===== config.mk =====
export PLATFORM = ihp-sg13g2
export DESIGN_NAME = module_serial_subtractor
export DESIGN_NICKNAME = d
export VERILOG_FILES = /design/src/rtl/module_serial_subtractor.sv
export SDC_FILE = /design/constraint.sdc
export NUM_CORES = 1
export LEC_CHECK = 0
export BUFFER_PORTS_ARGS = -buffer_cell sg13g2_buf_2
export CORE_MARGIN = 30
export CORE_UTILIZATION = 53
export CTS_BUF_LIST = sg13g2_buf_16
export CTS_CLUSTER_DIAMETER = 80
export DETAILED_ROUTE_END_ITERATION = 16
export PLACE_DENSITY = 0.76
export SYNTH_ARGS = -nofsm -noshare
export SYNTH_HDL_FRONTEND = slang
export SYNTH_SLANG_ARGS = --single-unit

===== constraint.sdc =====
create_clock -name clk_i -period 2.7 [get_ports clk_i]
set_input_delay 0.135 -clock clk_i [delete_from_list [all_inputs] [get_ports clk_i]]
set_output_delay 0.135 -clock clk_i [all_outputs]
set_load 0.01 [all_outputs]

===== src/rtl/module_serial_subtractor.sv =====
// Bit-serial a - b, LSB first, one full-subtractor step per clock.
// start_i/a_i/b_i in; busy_o/done_o handshake; diff_o/borrow_o/overflow_o out.
module module_serial_subtractor #(
  parameter int WIDTH = 8
) (
  input  logic             clk_i,
  input  logic             rst_n_i,
  input  logic             start_i,
  input  logic [WIDTH-1:0] a_i,
  input  logic [WIDTH-1:0] b_i,
  output logic             busy_o,
  output logic             done_o,
  output logic [WIDTH-1:0] diff_o,
  output logic             borrow_o,
  output logic             overflow_o
);

  typedef enum logic [1:0] {
    IDLE,
    RUN,
    DONE
  } state_t;

  localparam int CW = $clog2(WIDTH) + 1;

  state_t           state_q;
  state_t           state_d;
  logic [WIDTH-1:0] a_q;
  logic [WIDTH-1:0] b_q;
  logic [WIDTH-1:0] res_q;
  logic [WIDTH-1:0] res_next;
  logic [CW-1:0]    cnt_q;
  logic             br_q;
  logic             a_msb_q;
  logic             b_msb_q;
  logic             d;
  logic             br_next;
  logic             last;

  assign d       = a_q[0] ^ b_q[0] ^ br_q;
  assign br_next = (~a_q[0] & b_q[0])
                 | (~a_q[0] & br_q)
                 | (b_q[0] & br_q);
  assign last    = (cnt_q == CW'(WIDTH - 1));

  // New bit enters at the MSB; written this way so WIDTH=1 needs no slice.
  assign res_next = (res_q >> 1)
                  | (WIDTH'(d) << (WIDTH - 1));

  assign busy_o = (state_q != IDLE);
  assign done_o = (state_q == DONE);

  always_comb begin
    state_d = state_q;
    unique case (state_q)
      IDLE:    if (start_i) state_d = RUN;
      RUN:     if (last) state_d = DONE;
      DONE:    state_d = IDLE;
      default: state_d = IDLE;
    endcase
  end

  always_ff @(posedge clk_i or negedge rst_n_i) begin
    if (!rst_n_i) state_q <= IDLE;
    else          state_q <= state_d;
  end

  always_ff @(posedge clk_i or negedge rst_n_i) begin
    if (!rst_n_i) begin
      a_q        <= '0;
      b_q        <= '0;
      res_q      <= '0;
      cnt_q      <= '0;
      br_q       <= 1'b0;
      a_msb_q    <= 1'b0;
      b_msb_q    <= 1'b0;
      diff_o     <= '0;
      borrow_o   <= 1'b0;
      overflow_o <= 1'b0;
    end else begin
      unique case (1'b1)
        (state_q == IDLE) && start_i: begin
          a_q     <= a_i;
          b_q     <= b_i;
          br_q    <= 1'b0;
          cnt_q   <= '0;
          a_msb_q <= a_i[WIDTH-1];
          b_msb_q <= b_i[WIDTH-1];
        end
        state_q == RUN: begin
          a_q   <= a_q >> 1;
          b_q   <= b_q >> 1;
          res_q <= res_next;
          br_q  <= br_next;
          cnt_q <= cnt_q + 1'b1;
          if (last) begin
            diff_o     <= res_next;
            borrow_o   <= br_next;
            // d of the last step is the result sign bit.
            overflow_o <= (a_msb_q ^ b_msb_q)
                        & (d ^ a_msb_q);
          end
        end
        default: ;
      endcase
    end
  end

endmodule


; After elaboration in Yosys (flattened, before gate mapping)
; Cells that the tools add are included.
[classes]
add_sub_neg = 1
eq_ne = 5
n_mux = 7
bitwise = 12
reduce_logical = 6
[ops]
columns = operator, count
row1 = case mux 8 bit (2 select lines), 2
row2 = OR 7 x 8 -> 8 bit, 1
row3 = case mux 4 bit (2 select lines), 1
row4 = "adder 4 x 1 -> 4 bit, second input constant", 1
row5 = bitwise AND 1 bit, 4
row6 = "equality test 4 x 3 -> 1 bit, second input constant", 1
row7 = two-way mux 2 bit, 2
row8 = "!= test 2 bit, second input constant", 2
row9 = case mux 2 bit (2 select lines), 1
row10 = AND reduction 2 bit, 2
row11 = nonzero test 2 bit, 2
row12 = bitwise XOR 1 bit, 4
row13 = "equality test 2 x 1 -> 1 bit, second input constant", 1
row14 = "equality test 2 bit, second input constant", 1
row15 = zero test 2 bit, 1
row16 = OR 1 bit, 2
row17 = case mux 1 bit (2 select lines), 1
row18 = logical AND 1 bit, 1
row19 = inverter 1 bit, 1
[totals]
regBits = 43
out_inout_bits = 12
wordCells = 42

; Depth between registers and ports, before layout
; Gate-level depths: netlist (run 1).
[logic_depth]
word_depth = 5
ltp_mapped = 7
depth_no_buf = 5

; Worst setup path after synthesis (run 1)
; No wires, ideal clock.
[synth_timing]
path_type = register -> register
from = reg state_q[0]
to = reg overflow_o
setup_ps = 121
arrival_ps = 822
setup_slack_ps = 1757
stages_incl_launch_ff = 7
path_buffers = 2
period_less_slack_ps = 943
cell_sequence = dfrbpq_1 > nand2b_1 > buf_4 > or3_1 > buf_4 > or4_1 > nand3_1
[synth_via]
elab_chain_len = 2
[synth_rtl]
columns = item, line
row1 = from (decl), 26  ; state_t state_q;
row2 = from (signal assigned), 65  ; else state_q <= state_d;
row3 = equality test 2 x 1 -> 1 bit, 90  ; state_q == RUN: begin
row4 = AND reduction 2 bit (no line), -
row5 = to (signal assigned), 100  ; overflow_o <= (a_msb_q ^ b_msb_q)
row6 = to (decl), 15  ; output logic overflow_o
; No other way between the ends.
; A chain may end at the register's enable or synchronous reset.

; Worst setup path in the final report (run 1)
[layout_timing]
from = reg state_q[0]
to = reg b_q[5]
[layout_via]
elab_chain_len = 3
word_cells_on_any_way = 5
cone_classes = eq/ne (1) / mux (1) / reduce/logical (3)
[layout_rtl]
columns = item, line
row1 = zero test 2 bit, 82  ; (state_q == IDLE) && start_i: begin
row2 = logical AND 1 bit, 82
row3 = case mux 8 bit (2 select lines) or nonzero test 2 bit (tied branches), -
row4 = to (signal assigned), 84  ; b_q <= b_i;
row5 = to (signal assigned), 92  ; b_q <= b_q >> 1;
row6 = to (decl), 29  ; logic [WIDTH-1:0] b_q;
; Parallel ways exist; a longest one is shown, timed or not.

==> flow_summary.toml, run 1 <==
[worst_setup_path]
arrival_ns = 1.31
r2r_cells = 6
r2r_start = "state_q[0]"
worstPathMaxFanout = 8
required_ns = 2.74
reg2reg_slack_ns = 1.43
start_kind = "register"
reg2reg_to = "b_q[5]"
critPathKind = "reg2reg"
worst_setup_path_end_kind = "register"

[power]
p_clk_share_pct = 26.7
totalPowerFinal_w = 0.002553
leakage_nw = 151.7
peakVddDrop_mv = 4.415
powerDensity_nw_per_um2 = 628.9
switching_share_pct = 20.35
switchingPower_w = 0.0005195
p_int_w = 0.002033
seqPwrFrac_pct = 51.9
combPwrFrac_pct = 21.4

[global_routing]
grt_util_all_layers_pct = 3.937
grt_max_degree = 9
grt_pass1_wl_um = 8287
overflow = 0
grt_pass1_vias = 1251
antenna_found_initial = 0

[clocking]
htreeDepth = 3
cts_setup_buffers = 0
hold_buffers = 0
cts_root_buffer = "buf_16"
cts_resized = 0
cts_made_buffers = 9
cts_tree = "done"
cts_buffer_depth = 2
clkTransAtPathRegs_ns = 0.02
clk_latency_ns = 0.16
cts.sinks = 42

[floorplan]
core_um2 = 5951
taps = 0
rows = 20
initial_core_util_pct = 55.91
fp.dieArea_um2 = 19390
chipHeight_um = 139.2
ios = 31
die_w_um = 139.2

[synthesis]
yosysTopAreaCell = "dfrbpq_1"
synth_area_um2 = 3328
synth_nets = 158
synth.top_cell.area_share_pct = 61.83
ys_seq_elements = 42
synth.distinct_cells = 21
seq_area_frac_synth_pct = 61.83
yosysWarnings = 1
syn_area_per_cell_um2 = 23.94
syn-instance-count = 139
synth_area_leaders = "dfrbpq_1 62%, mux2_1 23%, o21ai_1 3.0%"

[hold_path]
min_path_cells = 2
holdCritStartpoint = "start_i"
hold_end = "cnt_q[2]"
hold_class = "in2reg"

[routing]
wl_metal4_um = 73
drt_iter0_drc = 40
wl_metal3_um = 2205
drt_pass1_iterations = 4
drc_errors = 0
wl_per_cell_um = 28.36
antenna_left = 0
vias = 1163
wl_metal2_um = 3082
drt_wl_total_um = 5360
vias_per_cell = 6.153

[layout]
n_fill_cell = 263
nNetsFinal = 204
final_common_cell = "mux2_1"
diodes = 0
final_cell_mix = "43 x mux2_1, 42 x dfrbpq_1, 30 x buf_2"
drive_gt1_share_pct = 22.22
seq_area_um2 = 2058
synthToLayoutAreaGrowth_pct = 21.97
multi_input_area_um2 = 1170

[timing]
final-hold-violation-count = 0
worst_slack_ns = 1.428
max_slew_margin_pct = 88.68
setup-tns-final_ns = 0
rsz0062_at_grt = "no"
period_share_pct = 47.10
fmax_ghz = 0.7864
clock_skew_ns = 0.004860
period_needed_ns = 1.272
worstMarginPinSlew_ns = 0.2838
drv_slew = 0
drv_fanout = 0
setup_viol = 0

[run]
drv_cap = 0

[placed_design]
io_buffers = 30
routabilityCongestion = 0.4869
preCtsSetupSlack_ns = 1.424
dpl.hpwl_um = 4060

[status]
status = "complete, no violations"
## layer usage
| layer | share of wire, % | global-route usage (%) | vias to the layer above |
|---|---|---|---|
| Metal5 | 0 | 0 | - |
| Metal4 | 1.4 | 0 | 0 |
| Metal3 | 41 | 6.034 | 12 |
| Metal2 | 57 | 10.18 | 536 |
| Metal1 | - | - | 615 |
## cells by family (layout without fill, tap and decap cells)
family	after synthesis	after routing	share of synthesized area [%]
XOR/XNOR	3	3	1.309
AO/OA/AOI/OAI	14	14	3.926
buffers and inverters	12	62	2.999
flip-flops	42	42	61.83
multiplexers	43	43	23.45
AND/OR/NAND/NOR	25	25	6.489
## cell usage after synthesis
library cell / count
nor2b_1: 1
nand2b_1: 3
inv_1: 5
o21ai_1: 11
or4_1: 1
or3_1: 1
buf_2: 2
nor2_1: 5
xnor2_1: 3
buf_1: 2
mux2_1: 43
nand2_1: 9
a21o_1: 1
dfrbpq_1: 42
buf_4: 2
inv_4: 1
a21oi_1: 2
nor2_2: 1
nand3_1: 2
nand4_1: 1
nand2_2: 1
## registers in the layout, indices dropped and copies added (netlist names)
signal	count
b_q	8
res_q	7
diff_o	8
cnt_q	4
a_q	8
borrow_o	1
br_q	1
a_msb_q	1
overflow_o	1
state_q	2
b_msb_q	1
## worst max path at each step
stage	cells past startpoint	to	from	slack (ns)
after floorplan	6	overflow_o	state_q[0]	1.76
after global placement	5	overflow_o	state_q[0]	1.48
after detailed placement	6	b_q[5]	state_q[0]	1.42
after CTS	6	b_q[5]	state_q[0]	1.41
after global routing	6	b_q[6]	state_q[0]	1.32
final	6	b_q[5]	state_q[0]	1.43
## power by group through the flow
stage | sequential (W) | clock (W) | combinational (W)
detailed placement | 0.00133 | 0 | 0.000548
global route | 0.00135 | 0.000713 | 0.000596
CTS | 0.00133 | 0.000692 | 0.000557
global placement | 0.00132 | 0 | 0.000531
finish | 0.00132 | 0.000683 | 0.000545
floorplan | 0.00131 | 0 | 0.000407
## critical path, cell delays in order (launching register included)
cell and delay, ns:
dfrbpq_1 0.21, nor2_2 0.07, nand2_2 0.08, buf_1 0.21, buf_1 0.25, mux2_1 0.22
mux2_1 0.11
## stage by stage
stage	utilization (%)	hold WS, ns	cells	instance area, µm²
final	68.20	0.1366	189	4059
after global routing	68.20	0.1252	189	4059
after CTS	68.20	0.1289	189	4059
after detailed placement	60.79	0.2772	174	3618
after global placement	60.79	0.2762	174	3618
after floorplan	-	0.2062	139	3328
## cell type report
class / instances / share of cell area, %
Sequential cell: 42 / 50.69
Clock buffer: 9 / 10.06
Timing Repair Buffer: 41 / 8.672
Clock inverter: 6 / 0.8046
Inverter: 6 / 0.9388
Multi-Input combinational cell: 85 / 28.83
No activity file was read; power rests on OpenSTA's default activity.
==> inputs of run 2 (changes only) <==
==> constraint.sdc (replaced) <==
create_clock -name clk_i -period 1.2 [get_ports clk_i]
set_input_delay 0.06 -clock clk_i [delete_from_list [all_inputs] [get_ports clk_i]]
set_output_delay 0.06 -clock clk_i [all_outputs]
set_load 0.01 [all_outputs]
==> run 2 against run 1 <==
Worst hold slack got worse by 0.074 ns. Count of clock-buffer cells in the layout unchanged. Highest routed layer unchanged. Flip-flop and latch count unchanged. Clock skew decreased by 0.0026 ns. Global-route usage about the same. Largest cell class unchanged. Die area unchanged. Largest power group unchanged.
==> flow_summary.toml, run 2 (same netlist as run 1, synthesis figures left out) <==
[floorplan]
ios = 31
initial_core_util_pct = 55.91
taps = 0
die_w_um = 139.2
rows = 20
fp.dieArea_um2 = 19390
core_um2 = 5951
chipHeight_um = 139.2

[power]
totalPowerFinal_w = 0.005773
p_clk_share_pct = 26.8
switchingPower_w = 0.001189
powerDensity_nw_per_um2 = 1413
p_int_w = 0.004584
switching_share_pct = 20.60
leakage_nw = 150.7
seqPwrFrac_pct = 51.6
peakVddDrop_mv = 7.059
combPwrFrac_pct = 21.6

[status]
status = "complete, no violations"

[hold_path]
hold_class = "in2reg"

[clocking]
cts_buffer_depth = 2
cts_made_buffers = 9
cts.sinks = 42
cts_tree = "done"
cts_root_buffer = "buf_16"
clkTransAtPathRegs_ns = 0.02
htreeDepth = 3
cts_setup_buffers = 0
hold_buffers = 0
clk_latency_ns = 0.16
cts_resized = 0

[global_routing]
overflow = 0
grt_pass1_wl_um = 8380
grt_util_all_layers_pct = 3.962
antenna_found_initial = 0
grt_max_degree = 9
grt_pass1_vias = 1267

[placed_design]
dpl.hpwl_um = 4258
preCtsSetupSlack_ns = 0.1719
dp_cells = 177
routabilityCongestion = 0.4906
io_buffers = 30

[routing]
drt_iter0_drc = 46
vias = 1180
wl_per_cell_um = 28.44
antenna_left = 0
drt_wl_total_um = 5461
drc_errors = 0
drt_pass1_iterations = 4
vias_per_cell = 6.146

[layout]
fin_cells = 192
synthToLayoutAreaGrowth_pct = 22.79
largestRegisters = "a_q x8, b_q x8, diff_o x8"
nNetsFinal = 207
n_fill_cell = 264
final_cell_mix = "43 x mux2_1, 42 x dfrbpq_1, 33 x buf_2"
final_common_cell = "mux2_1"
seq_area_um2 = 2058
multi_input_area_um2 = 1170
drive_gt1_share_pct = 23.44
diodes = 0
post-route-util_pct = 68.66

[timing]
worstMarginPinSlew_ns = 0.3127
fmax_ghz = 0.9655
drv_fanout = 0
drv_slew = 0
clock_skew_ns = 0.002261
setup-tns-final_ns = 0
max_slew_margin_pct = 87.53
rsz0062_at_grt = "no"
final-hold-violation-count = 0
worst_slack_ns = 0.1643
setup_viol = 0
period_share_pct = 86.31
period_needed_ns = 1.036

[worst_setup_path]
start_kind = "register"
worst_setup_path_end_kind = "register"
reg2reg_slack_ns = 0.16
worstPathMaxFanout = 7
slowest_delay_ns = 0.27
path_cells = "nand2b_1, or3_1, buf_1, mux2_1"
cp_slowest_cell = "or3_1"
arrival_ns = 1.08
required_ns = 1.24
critPathKind = "reg2reg"

[run]
drv_cap = 0
run 2: changes by cell type in the layout (fill, tap and decap cells not counted):
cell / change
buf_2: +3
run 2: final timing paths:
| check | startpoint | endpoint | depth (start not counted) |
|---|---|---|---|
| max | state_q[0] | diff_o[4] | 4 |
| min | start_i | cnt_q[2] | 2 |
| max reg2reg | state_q[0] | diff_o[4] | 4 |
| min reg2reg | b_q[7] | b_q[7] | 2 |
| max in group asynchronous | rst_n_i | b_q[0] | 3 |
| min in group asynchronous | rst_n_i | a_msb_q | 1 |
run 2: worst max-delay path, delay by kind of cell, from the launching register on:
family / cells / cell delay [ns]
AND/OR/NAND/NOR: 2 / 0.40
flip-flops: 1 / 0.21
buffers and inverters: 1 / 0.16
multiplexers: 1 / 0.15
run 2: final cells by class:
cell class / count / share of cell area (%)
Timing Repair Buffer: 44 / 9.281
Sequential cell: 42 / 50.36
Clock buffer: 9 / 9.991
Multi-Input combinational cell: 85 / 28.64
Inverter: 6 / 0.9325
Clock inverter: 6 / 0.7993
run 2: through the flow:
| stage | instance area [µm²] | hold WS (ns) |
|---|---|---|
| global placement | 3645 | 0.2184 |
| CTS | 4086 | 0.05615 |
| floorplan | 3328 | 0.1312 |
| detailed placement | 3645 | 0.2258 |
| global route | 4086 | 0.06016 |
| finish | 4086 | 0.06282 |
run 2: power by group through the flow:
stage	Combinational, W	Clock, W	Sequential [W]
global route	0.00136	0.00161	0.00303
finish	0.00124	0.00155	0.00298
floorplan	0.000916	0	0.00295
CTS	0.00127	0.00157	0.00299
global placement	0.00121	0	0.00298
detailed placement	0.00125	0	0.00300
run 2: layer usage:
layer   vias to the layer above  track usage (%)  wire length [µm]  share of wire (%)
Metal5                        -                0                 0                  0
Metal3                       12            6.034              2311                 42
Metal1                      619                -                 -                  -
Metal2                      549            10.30              3117                 57
Metal4                        0                0                32               0.59
==> inputs of run 3 (changes only) <==
--- a/config.mk
+++ b/config.mk
@@ -8,7 +8,6 @@
 export BUFFER_PORTS_ARGS = -buffer_cell sg13g2_buf_2
 export CORE_MARGIN = 30
 export CORE_UTILIZATION = 53
-export CTS_BUF_LIST = sg13g2_buf_16
 export CTS_CLUSTER_DIAMETER = 80
 export DETAILED_ROUTE_END_ITERATION = 16
 export PLACE_DENSITY = 0.76
==> run 3 against run 2 <==
Register-to-register slack barely moved. Clock skew rose by 0.0035 ns. Routed wire length fell by 1.2%. Non-clock buffer count rose by 1. Clock power fell by 61%. Combinational power barely moved. Via count fell by 2.8%. First-iteration DRC count rose by 8.7%. Maximum frequency fell by 0.93%. Flip-flop and latch count did not move. Largest cell class unchanged. Largest power group unchanged. Highest routed layer unchanged.
==> flow_summary.toml, run 3 (same netlist as run 1, synthesis figures left out) <==
[worst_setup_path]
start_kind = "register"
critPathKind = "reg2reg"
reg2reg_slack_ns = 0.15
r2r_cells = 4
arrival_ns = 1.16
cp_num_buf_inv = 1
path_cells = "nand3_1, or3_1, buf_1, mux2_1"
slowest_delay_ns = 0.26
required_ns = 1.31
cp_top_family = "simple AND/OR/NAND/NOR gates"
r2r_start = "cnt_q[0]"
worstPathMaxFanout = 7
reg2reg_to = "diff_o[4]"
cp_slowest_cell = "or3_1"
worst_setup_path_end_kind = "register"

[floorplan]
initial_core_util_pct = 55.91
chipHeight_um = 139.2
fp.dieArea_um2 = 19390
die_w_um = 139.2
core_um2 = 5951
taps = 0
ios = 31
rows = 20

[timing]
period_needed_ns = 1.045
fin_hold_ws_ns = 0.02173
rsz0062_at_grt = "no"
drv_slew = 0
setup_viol = 0
period_share_pct = 87.12
drv_fanout = 0
max_slew_margin_pct = 88.10
worstMarginPinSlew_ns = 0.2983
clock_skew_ns = 0.005713
setup-tns-final_ns = 0
fmax_ghz = 0.9565
final-hold-violation-count = 0

[clocking]
cts_made_buffers = 9
cts_tree = "done"
cts.sinks = 42
cts_buffer_depth = 2
htreeDepth = 3
clk_latency_ns = 0.23
cts_root_buffer = "buf_4"
cts_setup_buffers = 0
clkTransAtPathRegs_ns = 0.05

[layout]
post-route-util_pct = 64.27
fin_cells = 193
drive_gt1_share_pct = 23.32
nNetsFinal = 208
synthToLayoutAreaGrowth_pct = 14.94
final_common_cell = "mux2_1"
diodes = 0
largestRegisters = "a_q x8, b_q x8, diff_o x8"
final_cell_mix = "43 x mux2_1, 42 x dfrbpq_1, 33 x buf_2"

[global_routing]
grt_pass1_wl_um = 8352
grtUsagemetal3_pct = 6.034
grt_max_degree = 9
grt_pass1_vias = 1268
grtUsagemetal2_pct = 10.23
grt_use_metal4_pct = 0
overflow = 0
grt_util_all_layers_pct = 3.947
antenna_found_initial = 0
top_usage_layer = "Metal2"

[routing]
vias = 1147
vias_per_cell = 5.943
antenna_left = 0
drt_wl_total_um = 5395
drt_iter0_drc = 50
wl_per_cell_um = 27.95
drt_pass1_iterations = 4
drc_errors = 0

[power]
p_clk_share_pct = 12.6
peakVddDrop_mv = 5.195
powerDensity_nw_per_um2 = 1259
leakage_nw = 155.1
combPwrFrac_pct = 25.8
p_int_w = 0.003761
switchingPower_w = 0.001053
seqPwrFrac_pct = 61.6
totalPowerFinal_w = 0.004814
switching_share_pct = 21.87

[status]
status = "complete, no violations"

[placed_design]
dpl.hpwl_um = 4258
routabilityCongestion = 0.4906
io_buffers = 30
dp_cells = 177

[hold_path]
hold_end = "b_msb_q"
holdCritStartpoint = "b_i[7]"
min_path_cells = 3
hold_class = "in2reg"

[run]
drv_cap = 0
[run 3: worst reg2reg max path: cells and delay by family, from the launching register on]
kind | cells | stage delay [ns]
and+or+nand+nor | 2 | 0.39
DFF | 1 | 0.23
buffers and inverters | 1 | 0.16
muxes | 1 | 0.15
[run 3: through the flow]
step | worst slack (ns) | area, µm²
final | 0.1546 | 3825
after detailed placement | 0.1719 | 3645
after global routing | 0.09219 | 3825
after floorplan | 0.2566 | 3328
after global placement | 0.2155 | 3645
after CTS | 0.1554 | 3825
[run 3: cell type report]
cell class / instances / area (µm²)
Fill cell: 297 / 2126
Inverter: 6 / 38.10
Clock inverter: 6 / 32.66
Sequential cell: 42 / 2058
Timing Repair Buffer: 45 / 395.5
Clock buffer: 9 / 130.6
Multi-Input combinational cell: 85 / 1170
[run 3: worst max-delay path by stage]
stage               start  slack (ns)  cells after the start          to
6_report         cnt_q[0]        0.15                      4   diff_o[4]
5_1_grt          cnt_q[0]        0.09                      4   diff_o[5]
4_1_cts          cnt_q[0]        0.16                      4   diff_o[4]
3_5_place_dp     cnt_q[1]        0.17                      4   diff_o[4]
3_3_place_gp     cnt_q[0]        0.22                      4   diff_o[3]
2_1_floorplan  state_q[0]        0.26                      6  overflow_o
[run 3: per-layer routing]
layer	routed length, µm	vias up
Metal1	-	619
Metal5	0	-
Metal4	18	0
Metal3	2261	6
Metal2	3114	522
[run 3: power by group through the flow]
stage               logic (W)  registers, W  clock network (W)
global route          0.00136       0.00302           0.000670
floorplan            0.000916       0.00295                  0
finish                0.00124       0.00297           0.000607
detailed placement    0.00125       0.00300                  0
CTS                   0.00126       0.00298           0.000622
global placement      0.00121       0.00298                  0
[run 3: timing repair]
item | in CTS | in global routing
setup endpoints to repair | 0 | 0
hold endpoints to repair | 1 | 0
gates resized for setup | 0 | 0
hold buffers | 1 | 0
